[src/rtl/alu_req_pkg.sv]
// Shared constants for the two-requester arithmetic arbiter.
// Opcodes, requester indices, result-width derivation and FSM states.
package alu_req_pkg;

  localparam int DATA_W_DEF = 4;
  localparam int RES_W_DEF  = 2 * DATA_W_DEF + 1;

  localparam logic [1:0] OP_ADDMUL = 2'd0;
  localparam logic [1:0] OP_SUBXOR = 2'd1;
  localparam logic [1:0] OP_ANDOR  = 2'd2;
  localparam logic [1:0] OP_MODMAC = 2'd3;

  localparam logic REQ0 = 1'b0;
  localparam logic REQ1 = 1'b1;

  function automatic int res_w(input int data_w);
    return 2 * data_w + 1;
  endfunction

  typedef enum logic {
    EMPTY = 1'b0,
    FULL  = 1'b1
  } res_state_t;

endpackage

[src/rtl/alu_exec_core.sv]
// Combinational arithmetic unit: one of four opcodes on a, b, c.
// Operands are widened to the result width before any arithmetic.
module alu_exec_core
  import alu_req_pkg::*;
#(
  parameter int DATA_W = DATA_W_DEF,
  parameter int RES_W  = res_w(DATA_W)
) (
  input  logic [DATA_W-1:0] a,
  input  logic [DATA_W-1:0] b,
  input  logic [DATA_W-1:0] c,
  input  logic [1:0]        op,
  output logic [RES_W-1:0]  result,
  output logic              err
);

  logic [RES_W-1:0]  ea;
  logic [RES_W-1:0]  eb;
  logic [RES_W-1:0]  ec;
  logic [RES_W-1:0]  emod;
  logic [DATA_W-1:0] m;
  logic              bz;

  always_comb begin
    ea   = RES_W'(a);
    eb   = RES_W'(b);
    ec   = RES_W'(c);
    bz   = (b == '0);
    // a mod 0 is defined as 0; the error flag reports it
    m    = bz ? '0 : (a % b);
    emod = RES_W'(m);
    result = '0;
    err    = 1'b0;
    case (op)
      OP_ADDMUL: result = (ea + eb) * ec;
      OP_SUBXOR: result = (ea - eb) ^ ec;
      OP_ANDOR:  result = ea & (eb | ec);
      OP_MODMAC: begin
        result = emod + ea * ec;
        err    = bz;
      end
    endcase
  end

endmodule

[src/rtl/alu_req_arbiter.sv]
// Two-requester front end for the shared arithmetic unit.
// Arbitrates, registers one result with tag/error, counts grants.
module alu_req_arbiter
  import alu_req_pkg::*;
#(
  parameter int DATA_W    = DATA_W_DEF,
  parameter int RES_W     = res_w(DATA_W),
  parameter int PRIO_MODE = 0,
  parameter int CNT_W     = 16
) (
  input  logic              clk,
  input  logic              rst,
  input  logic              req0_valid,
  output logic              req0_ready,
  input  logic [DATA_W-1:0] req0_a,
  input  logic [DATA_W-1:0] req0_b,
  input  logic [DATA_W-1:0] req0_c,
  input  logic [1:0]        req0_op,
  input  logic              req1_valid,
  output logic              req1_ready,
  input  logic [DATA_W-1:0] req1_a,
  input  logic [DATA_W-1:0] req1_b,
  input  logic [DATA_W-1:0] req1_c,
  input  logic [1:0]        req1_op,
  output logic              res_valid,
  input  logic              res_ready,
  output logic [RES_W-1:0]  res_data,
  output logic              res_src,
  output logic              res_err,
  output logic [CNT_W-1:0]  grant_cnt0,
  output logic [CNT_W-1:0]  grant_cnt1
);

  res_state_t state, state_d;

  logic              last_q;
  logic              prio;
  logic              grant0;
  logic              grant1;
  logic              can_accept;
  logic              hs0;
  logic              hs1;
  logic              accept;
  logic [DATA_W-1:0] a;
  logic [DATA_W-1:0] b;
  logic [DATA_W-1:0] c;
  logic [1:0]        op;
  logic [RES_W-1:0]  result;
  logic              err;

  assign prio = (PRIO_MODE != 0);

  // last_q holds the most recent winner; the other side wins a tie
  assign grant0 = req0_valid & (~req1_valid | prio | last_q);
  assign grant1 = req1_valid & ~grant0;

  assign can_accept = (state == EMPTY) | res_ready;
  assign req0_ready = grant0 & can_accept & ~rst;
  assign req1_ready = grant1 & can_accept & ~rst;
  assign hs0    = req0_valid & req0_ready;
  assign hs1    = req1_valid & req1_ready;
  assign accept = hs0 | hs1;

  assign a  = grant1 ? req1_a  : req0_a;
  assign b  = grant1 ? req1_b  : req0_b;
  assign c  = grant1 ? req1_c  : req0_c;
  assign op = grant1 ? req1_op : req0_op;

  alu_exec_core #(
    .DATA_W (DATA_W),
    .RES_W  (RES_W)
  ) u_core (
    .a      (a),
    .b      (b),
    .c      (c),
    .op     (op),
    .result (result),
    .err    (err)
  );

  assign res_valid = (state == FULL);

  always_comb begin
    state_d = state;
    unique case (state)
      EMPTY: if (accept) state_d = FULL;
      FULL:  if (res_ready && !accept) state_d = EMPTY;
    endcase
  end

  always_ff @(posedge clk or posedge rst) begin
    if (rst) begin
      state      <= EMPTY;
      last_q     <= REQ1;
      res_data   <= '0;
      res_src    <= REQ0;
      res_err    <= 1'b0;
      grant_cnt0 <= '0;
      grant_cnt1 <= '0;
    end else begin
      state <= state_d;
      if (accept) begin
        last_q   <= grant1;
        res_data <= result;
        res_src  <= grant1;
        res_err  <= err;
      end
      if (hs0 && grant_cnt0 != '1) grant_cnt0 <= grant_cnt0 + 1'b1;
      if (hs1 && grant_cnt1 != '1) grant_cnt1 <= grant_cnt1 + 1'b1;
    end
  end

endmodule

[config.mk]
export PLATFORM = asap7
export DESIGN_NAME = alu_req_arbiter
export DESIGN_NICKNAME = d
export VERILOG_FILES = /design/src/rtl/alu_req_pkg.sv /design/src/rtl/alu_exec_core.sv /design/src/rtl/alu_req_arbiter.sv
export SDC_FILE = /design/constraint.sdc
export NUM_CORES = 1
export LEC_CHECK = 0
export BUFFER_PORTS_ARGS = -buffer_cell BUFx2_ASAP7_75t_R
export CAP_MARGIN = 20
export CORE_MARGIN = 1
export CORE_UTILIZATION = 53
export CORNER = BC
export CTS_CLUSTER_SIZE = 25
export DETAILED_ROUTE_END_ITERATION = 6
export HOLD_SLACK_MARGIN = 3.0
export PLACE_DENSITY = 0.86
export SLEW_MARGIN = 10
export SYNTH_ARGS = -nofsm -noshare
export SYNTH_HDL_FRONTEND = slang
export SYNTH_SLANG_ARGS = --single-unit
[constraint.sdc]
# times in ps, capacitances in fF
create_clock -name clk -period 634 [get_ports clk]
set_input_delay 31.7 -clock clk [delete_from_list [all_inputs] [get_ports clk]]
set_output_delay 31.7 -clock clk [all_outputs]
set_load 1 [all_outputs]
==> implementation parameters, run 1 <==
Parameter                              Value

Outcome
  Outcome    finished, violations left
  Violations in the final reports    setup timing

Logic synthesis
  Synthesized-area fraction occupied by xor and xnor cells    14.57%
  Cells after synthesis    518
  Library cell occupying the most area in the post-synthesis netlist    DFFASRHQNx1
  Fraction of the mapped netlist area in simple logic gates    22.55%
  Area contributors post-synth    DFFASRHQNx1 26%, XNOR2x2 13%, AND2x2 7.4%
  Synth Register Bits    45
  Syn avg cell area    0.1256 um^2
  Number of warnings issued by yosys    1
  Distinct cell type count after synthesis    40
  Compound-Gate Fraction of Synth Area    19.55%
  Adder-cell share of the synthesized area    8.294%
  Post-synthesis cell area    65.04 um^2
  Proportion of synthesized chip area in sequential cells    26.23%
  Combinational family with the most area after synthesis    simple AND/OR/NAND/NOR gates
  Area share of the leading cell type in the synthesized netlist    26.23%

Timing
  Final min period    647.2 ps
  Final setup violation count    2
  Achievable Freq    1.545 GHz
  Slew of the pin with the lowest slew margin    105.4 ps
  Max-Slew Margin vs Limit    67.07%
  Slew Viols, Final    0
  RSZ-0062 raised after global routing    true
  Period utilization    102.1%
  Worst path setup slack after routing    -13.16 ps
  Final hold vios    0
  Fin Clk Skew    3.278 ps
  Setup TNS    -21.45 ps

Worst setup path
  Cell seen most often among critical-path stages    FAx1
  Maximum single-stage delay on the critical path    53 ps
  WP depth    27
  Worst R2R Path Depth    27
  Crit path kind    reg -> reg
  Capturing element type of the critical path    register
  Crit path arrival time    678 ps
  Worst path slowest cell    DFFASRHQNx1
  Worst setup SP type    register
  Family with the most delay on the worst path    compound AO/OA/AOI/OAI gates
  Largest driver fanout on the critical path    6
  Number of buffers and inverters on the critical path    2
  Required arrival time at the worst endpoint    664 ps

Floorplan
  Io pins    79
  Die Ht    13.08 um
  Die area    171.0 um^2
  Width of the die    13.08 um
  Count of standard-cell rows    40
  Area of the core    119.0 um^2
  Initial core utilization    54.67%

Place
  Pre-CTS setup slack    -10.54 ps
  DP Wirelength    1.116 mm
  Final Wtd Congestion    0.5740
  Count of port buffers added during placement    78

CTS
  Clock H-tree levels    2
  Clock Tree Root    BUFx4
  TritonCTS Buffers    5
  CTS tree    built
  Number of sinks handled by clock tree synthesis    45
  Reg clk slew, reported paths    21 ps
  Number of buffers between clock root and the deepest sink    2
  Clock insertion delay at the later pin of the skew report    44 ps

Finish
  Fraction of final layout cells with drive strength greater than 1    46.93%
  # nets final    719
  Most frequent cells in the layout    82 x INVx1, 80 x BUFx2, 52 x AND2x2, 52 x XNOR2x2
  Leading cell type in the layout, fill and taps excluded    INVx1
  Area added between synthesis and finish    20.20%
  Diode insertion count for antenna repair    0

Detailed routing
  M2 wire length    447 um
  Total length of routed M4 wires    142 um
  Number of vias per cell after detailed routing    6.705
  Final antenna-violating net count    0
  WL/cell    1.799 um
  DRC    0
  Routed WL    1.344 mm
  Count of vias placed by the detailed router    5009
  DRT iter0 DRCs    46
  M3 routed WL    708 um
  Pre-Repair DR Iteration Count    4
  Topmost layer with routed signal wires    M5

Power
  Power consumption    0.7243 mW
  Leakage Power    49.17 nW
  Power per unit of standard cell area    9265 mW/mm^2
  VDD IR max    4128 uV

GRT
  All-Layer GR Usage    9.851%
  Vias in the first global route    4812
  Total gr overflow    0
  First-pass GRT wire length    2.209 mm
  Maximum number of pins on one net before global-route repair    45

Flow run
  Number of max-cap violations    0

Hold path
  Worst min path class    in -> async
final cells by class:
type,count,area (um^2)
multi-input cells,361,42.43
well taps,80,2.333
inverters,89,4.024
clock inverters,1,0.08748
fillers,604,40.79
tie cells,45,1.968
clock buffers,7,0.9769
flip-flops and latches,45,17.06
repair buffers,119,9.302
sequential cells by signal, summed over array words and instances (netlist names):
name	count
res_src	1
last_q	1
res_err	1
res_valid	1
grant_cnt0	16
res_data	9
grant_cnt1	16
through the flow:
step / std cells / hold WS [ps] / util, % / area, um^2
6_report: 747 / 10.49 / 65.71 / 78.18
5_1_grt: 747 / 11.24 / 65.71 / 78.18
4_1_cts: 743 / 9.118 / 65.40 / 77.81
3_5_place_dp: 725 / 36.94 / 63.80 / 75.90
3_3_place_gp: 725 / 37.05 / 63.80 / 75.90
2_1_floorplan: 562 / 37.21 / - / 67.24
cells in the mapped netlist, drive strengths merged:
library cell	n
TIEHI	1
AOI221	1
AO222	2
INV	89
AO211	3
AOI21	8
XOR2	6
OR5	4
AOI22	2
BUF	22
OR4	9
OA22	2
AO32	3
OA222	1
AND2	55
NOR3	1
AND3	13
MAJ	10
NOR2	17
AO22	2
NAND2	22
FA	20
AO21	29
OR3	26
OAI21	22
DFFASRHQN	45
AND4	1
OA21	11
OA211	20
NAND3	1
XNOR2	53
OR2	13
AO221	4
where the power goes:
part / internal (mW) / total (mW) / leakage [nW] / switching (mW)
Combinational: 0.259 / 0.491 / 43.1 / 0.231
Sequential: 0.131 / 0.156 / 5.17 / 0.0250
Clock: 0.0412 / 0.0779 / 0.902 / 0.0367
Total: 0.431 / 0.724 / 49.2 / 0.293
worst reg2reg max path, stage by stage (launching register included):
cell         delay (ps)
DFFASRHQNx1          53
BUFx6f               19
OA21x2               23
AND2x4               17
AO21x1               18
AND2x4               16
FAx1                 19
INVx1                10
AO211x2              18
XNOR2x2              22
FAx1                 22
AO22x1               23
AND3x1               22
OR2x2                17
FAx1                 21
OA211x2              37
AOI21x1              14
AND2x4               17
OR3x1                12
AND3x1               22
FAx1                 46
FAx1                 32
FAx1                 30
NOR2x1               17
OR2x2                20
AO222x2              29
XOR2x2               24
OA21x2               14
routing by layer:
metal / track usage [%] / vias to the layer above
M7: 0 / -
M6: 0 / 0
M5: 2.828 / 0
M4: 1.429 / 51
M3: 21.97 / 334
M2: 21.39 / 2726
M1: - / 1898
cell families (layout without fill, tap and decap cells):
logic type                 after synthesis  in the layout
DFF                                     45             45
xor gates and xnor gates                59             59
adders and majority gates               30             30
other                                    1             45
buffers and inverters                  111            216
AOI/OAI and AO/OA                      110            110
and+or+nand+nor                        162            162
path summary, 6_finish.rpt:
check                                  from  slack, ps            end
min in group clk                  res_ready         15      res_valid
worst min register to register  res_data[8]         39    res_data[8]
worst max-delay path                 last_q        -13    res_data[6]
worst max register to register       last_q        -13    res_data[6]
max in group asynchronous               rst        555  grant_cnt0[9]
worst min-delay path                    rst         10         last_q
what timing repair did:
action                                  4_1_cts  5_1_grt
hold buffers                                  2        0
endpoints found under the setup margin        2        3
pin swaps                                    11        9
setup buffers                                 8        4
gates resized for setup                       0        1
endpoints found under the hold margin         1        0
No activity file was read; power rests on OpenSTA's default activity.
==> run 2: changes to the inputs <==
--- a/config.mk
+++ b/config.mk
@@ -15,4 +15,5 @@
 export HOLD_SLACK_MARGIN = 3.0
 export PLACE_DENSITY = 0.86
+export SKIP_CTS_REPAIR_TIMING = 1
 export SLEW_MARGIN = 10
 export SYNTH_ARGS = -nofsm -noshare
==> constraint.sdc (replaced) <==
# times in ps, capacitances in fF
create_clock -name clk -period 634 [get_ports clk]
set_input_delay 126.8 -clock clk [delete_from_list [all_inputs] [get_ports clk]]
set_output_delay 126.8 -clock clk [all_outputs]
set_load 1 [all_outputs]
==> implementation parameters, run 2 (same netlist as run 1, synthesis figures left out) <==
Parameter                              Value

Outcome
  Outcome    finished, violations left
  Violations in the final reports    setup timing

GRT
  Total gr overflow    0 (unchanged)
  First-pass GRT wire length    2.253 mm (+2.0%)
  Vias in the first global route    4900 (+1.8%)
  Maximum number of pins on one net before global-route repair    45 (unchanged)
  All-Layer GR Usage    10.07% (+0.22 points)

Timing
  Slew of the pin with the lowest slew margin    124.9 ps (+19.54 ps)
  Slew Viols, Final    0 (unchanged)
  RSZ-0062 raised after global routing    true
  Final hold vios    0 (unchanged)
  Worst path setup slack after routing    -49.04 ps (-35.88 ps)
  Final min period    683.0 ps (+35.88 ps)
  Fin Clk Skew    3.191 ps (-0.08625 ps)
  Final setup violation count    5 (+3)
  Achievable Freq    1.464 GHz (-5.3%)
  Max-Slew Margin vs Limit    60.96% (-6.1 points)
  Setup TNS    -138.2 ps (-116.8 ps)
  Period utilization    107.7% (+5.7 points)

Worst setup path
  Worst setup SP type    input port
  Crit path arrival time    713 ps (+35 ps)
  Largest driver fanout on the critical path    5 (-1)
  Capturing element type of the critical path    register
  Maximum single-stage delay on the critical path    40 ps (-13 ps)
  Required arrival time at the worst endpoint    663 ps (about the same)
  Crit path kind    in -> reg
  Worst path slowest cell    FAx1
  Cell seen most often among critical-path stages    FAx1

CTS
  Number of sinks handled by clock tree synthesis    45 (unchanged)
  Number of buffers between clock root and the deepest sink    2 (unchanged)
  CTS tree    built
  Clock insertion delay at the later pin of the skew report    44 ps (about the same)
  Reg clk slew, reported paths    19 ps (-2 ps)
  TritonCTS Buffers    5 (unchanged)
  Clock H-tree levels    2 (unchanged)
  Clock Tree Root    BUFx4

Detailed routing
  Routed WL    1.377 mm (+2.5%)
  Count of vias placed by the detailed router    5165 (+3.1%)
  DRC    0 (unchanged)
  Final antenna-violating net count    0 (unchanged)
  Pre-Repair DR Iteration Count    5 (+1)
  WL/cell    1.768 um (-1.8%)
  Number of vias per cell after detailed routing    6.630 (-1.1%)
  DRT iter0 DRCs    58 (+26%)

Floorplan
  Width of the die    13.08 um (unchanged)
  Io pins    79 (unchanged)
  Die area    171.0 um^2 (unchanged)
  Die Ht    13.08 um (unchanged)
  Initial core utilization    54.67% (unchanged)
  Area of the core    119.0 um^2 (unchanged)
  Count of standard-cell rows    40 (unchanged)

Power
  Leakage Power    51.57 nW (+4.9%)
  Power per unit of standard cell area    9014 mW/mm^2 (-2.7%)
  VDD IR max    4677 uV (+13%)

Finish
  Leading cell type in the layout, fill and taps excluded    INVx1
  Diode insertion count for antenna repair    0 (unchanged)
  Area added between synthesis and finish    24.66%
  Finished Layout Cells    779 (+4.3%)
  Fraction of final layout cells with drive strength greater than 1    49.50% (+2.6 points)
  Most frequent cells in the layout    82 x INVx1, 77 x BUFx2, 72 x BUFx3
  Regs by FF count    grant_cnt0: 16 flops, grant_cnt1: 16 flops, res_data: 9 flops
  Design area    81.08 um^2 (+3.7%)
  # nets final    751 (+4.5%)
  Number of fillers in the final layout    571 (-5.5%)

Hold path
  Worst min path class    reg -> reg

Place
  Count of port buffers added during placement    78 (unchanged)
  Pre-CTS setup slack    -95.66 ps (-85.12 ps)
  DP Wirelength    1.166 mm (+4.5%)
  Instance area at placement    79.37 um^2 (+4.6%)
  Final Wtd Congestion    0.6011 (+4.7%)
  # placed instances    763 (+5.2%)

Flow run
  Number of max-cap violations    0 (unchanged)
run 2: changes by cell type in the layout (fill, tap and decap cells not counted), sizes merged:
cell / delta
BUF: +31
INV: +1
run 2: power breakdown:
part	internal (mW)	switching, mW
logic	0.280	0.235
registers	0.131	0.0255
clock network	0.0232	0.0364
run 2: path summary, 6_finish.rpt:
kind / endpoint / cells after the start / slack [ps] / start
max: res_data[6] / 29 / -49 / req0_valid
min: res_data[8] / 1 / 38 / res_data[8]
max reg2reg: res_data[6] / 28 / -23 / last_q
min reg2reg: res_data[8] / 1 / 38 / res_data[8]
max in group asynchronous: res_src / 3 / 482 / rst
min in group asynchronous: last_q / 2 / 80 / rst
run 2: cell type report:
| class | count | area, um^2 | share of cell area [%] |
|---|---|---|---|
| clock inverter | 2 | 0.1750 | 0.2158 |
| timing repair buffer | 151 | 12.36 | 15.25 |
| multi-input combinational | 361 | 42.44 | 52.35 |
| tie | 45 | 1.968 | 2.428 |
| inverter | 89 | 4.155 | 5.125 |
| tap | 80 | 2.333 | 2.877 |
| sequential | 45 | 17.06 | 21.04 |
| clock buffer | 6 | 0.5832 | 0.7193 |
run 2: stage by stage:
stage          hold slack, ps  utilization, %  power, mW
4_1_cts                 38.69           67.35     0.7254
6_report                38.29           68.15     0.7309
2_1_floorplan           37.21               -     0.5558
3_3_place_gp            38.41           66.72     0.6593
5_1_grt                 39.54           68.15     0.7566
3_5_place_dp            38.64           66.72     0.6676
run 2: routing by layer:
metal / share of wire [%] / wire [um] / up-vias / global-route usage, %
M1: - / - / 1963 / -
M2: 32 / 439 / 2802 / 21.29
M3: 54 / 742 / 342 / 22.51
M4: 10 / 143 / 56 / 1.929
M5: 3.6 / 50 / 2 / 3.000
M6: 0 / 0 / 0 / 0
M7: 0 / 0 / - / 0
run 2: critical path, delay by kind of cell:
family	cells	cell delay, ps
xor+xnor	2	52
compound gates	8	160
buf+inv	5	54
fa+ha+maj	6	154
simple gates	8	159
==> run 3: changes to the inputs <==
Settings changed: GPL_TIMING_DRIVEN set to 0.
==> implementation parameters, run 3 (same netlist as run 1, synthesis figures left out) <==
Parameter                              Value

Outcome
  Outcome    finished, violations left
  Violations in the final reports    setup timing

Worst setup path
  Cell seen most often among critical-path stages    FAx1
  Crit path kind    in -> reg
  Maximum single-stage delay on the critical path    41 ps (+2 ps)
  Required arrival time at the worst endpoint    663 ps (about the same)
  Family with the most delay on the worst path    compound AO/OA/AOI/OAI gates
  Worst path slowest cell    FAx1
  Largest driver fanout on the critical path    7 (+2)
  Capturing element type of the critical path    register
  Number of buffers and inverters on the critical path    5 (unchanged)
  Crit path arrival time    751 ps (+38 ps)
  Worst setup SP type    input port

Finish
  # nets final    733 (-2.4%)
  Design area    80.19 um^2 (-1.1%)
  Regs by FF count    grant_cnt0: 16 flops, grant_cnt1: 16 flops, res_data: 9 flops
  Leading cell type in the layout, fill and taps excluded    BUFx2
  Diode insertion count for antenna repair    0 (unchanged)
  Footprint of the multi-input gates    42.57 um^2 (+0.31%)
  Fraction of final layout cells with drive strength greater than 1    48.31% (-1.2 points)
  Combined flip-flop and latch cell area    17.06 um^2 (unchanged)
  Most frequent cells in the layout    89 x BUFx2, 81 x INVx1, 52 x AND2x2, 52 x XNOR2x2
  Number of fillers in the final layout    575 (+0.70%)
  Area added between synthesis and finish    23.29%
  Finished Layout Cells    761 (-2.3%)

Floorplan
  Die area    171.0 um^2 (unchanged)
  Count of standard-cell rows    40 (unchanged)
  Initial core utilization    54.67% (unchanged)
  Width of the die    13.08 um (unchanged)
  Die Ht    13.08 um (unchanged)
  Area of the core    119.0 um^2 (unchanged)
  Io pins    79 (unchanged)

Hold path
  Worst min path class    reg -> reg

Detailed routing
  Number of vias per cell after detailed routing    6.706 (+1.1%)
  DRT iter0 DRCs    46 (-21%)
  Routed WL    1.373 mm (-0.29%)
  Pre-Repair DR Iteration Count    3 (-2)
  WL/cell    1.804 um (+2.1%)
  DRC    0 (unchanged)
  Final antenna-violating net count    0 (unchanged)
  Count of vias placed by the detailed router    5103 (-1.2%)

Timing
  Fin Clk Skew    2.777 ps (-0.4143 ps)
  Slew of the pin with the lowest slew margin    76.86 ps (-48.07 ps)
  Slew Viols, Final    0 (unchanged)
  Period utilization    113.8% (+6.1 points)
  Achievable Freq    1.385 GHz (-5.4%)
  Final setup violation count    6 (+1)
  Worst path setup slack after routing    -87.81 ps (-38.77 ps)
  Max-Slew Margin vs Limit    75.98% (+15 points)
  Final min period    721.8 ps (+38.77 ps)
  RSZ-0062 raised after global routing    true
  Final hold vios    0 (unchanged)

Power
  Leakage Power    50.89 nW (-1.3%)
  VDD IR max    3762 uV (-20%)
  Power per unit of standard cell area    8967 mW/mm^2 (-0.53%)

CTS
  Clock H-tree levels    2 (unchanged)
  Number of sinks handled by clock tree synthesis    45 (unchanged)
  TritonCTS Buffers    5 (unchanged)
  CTS tree    built
  Reg clk slew, reported paths    18 ps (about the same)
  Number of buffers between clock root and the deepest sink    2 (unchanged)
  Clock insertion delay at the later pin of the skew report    43 ps (about the same)
  Clock Tree Root    BUFx4

Flow run
  Number of max-cap violations    0 (unchanged)

GRT
  All-Layer GR Usage    9.598% (-0.47 points)
  First-pass GRT wire length    2.152 mm (-4.5%)
  Maximum number of pins on one net before global-route repair    19 (-58%)
  Vias in the first global route    4771 (-2.6%)
  Total gr overflow    0 (unchanged)

Place
  Instance area at placement    76.21 um^2 (-4.0%)
  # placed instances    722 (-5.4%)
  DP Wirelength    1.107 mm (-5.1%)
  Count of port buffers added during placement    78 (unchanged)
  Final Wtd Congestion    0.5501 (-8.5%)
==> run 3: cell types whose count changed in the layout (fill, tap and decap cells not counted), sizes merged <==
cell	delta
BUF	-18
INV	-1
OAI21	+1
==> run 3: path summary, 6_finish.rpt <==
path	start	endpoint	slack, ps	depth (start not counted)
max	req0_valid	res_data[6]	-88	30
min	res_data[8]	res_data[8]	39	1
max reg2reg	last_q	res_data[6]	-64	28
min reg2reg	res_data[8]	res_data[8]	39	1
max in group asynchronous	rst	grant_cnt0[2]	451	4
min in group asynchronous	rst	grant_cnt1[10]	100	2
==> run 3: metrics by stage <==
step	power, mW	setup WS [ps]	util, %	hold slack [ps]	setup TNS [ps]
after floorplan	0.5558	-117.2	-	37.21	-507.4
after global placement	0.6197	-171.0	63.69	38.64	-895.2
after detailed placement	0.6289	-178.6	64.06	38.85	-947.2
after CTS	0.6901	-135.9	64.75	38.92	-636.6
after global routing	0.7444	-98.99	67.40	40.51	-423.5
final	0.7191	-87.81	67.40	39.18	-360.8
==> run 3: report_power, final <==
group / internal [mW] / switching [mW] / leakage, nW / total (mW)
Clock: 0.0289 / 0.0338 / 0.625 / 0.0627
Combinational: 0.265 / 0.235 / 45.1 / 0.500
Sequential: 0.131 / 0.0258 / 5.17 / 0.157
==> run 3: layout make-up <==
cell class,instances,area share (%)
multi-input combinational,362,53.09
sequential,45,21.27
timing repair buffer,111,11.35
inverter,89,5.218
tap,80,2.909
buffer,21,2.673
tie,45,2.455
clock buffer,7,0.9455
clock inverter,1,0.09091
==> run 3: worst register-to-register path, delay by kind of cell, from the launching register on <==
kind / cells / stage delay (ps)
buffers and inverters: 3 / 51
adder cells (fa/ha/maj): 6 / 179
XOR/XNOR: 2 / 46
AO/OA/AOI/OAI: 8 / 187
AND/OR/NAND/NOR: 9 / 165
flip-flops: 1 / 58
==> run 3: metal layers <==
metal / GRT usage (%) / vias to the layer above / routed length (um)
M1: - / 1929 / -
M4: 2.214 / 48 / 136
M7: 0 / - / 0
M3: 21.58 / 335 / 741
M6: 0 / 0 / 0
M5: 2.778 / 0 / 41
M2: 19.87 / 2791 / 454
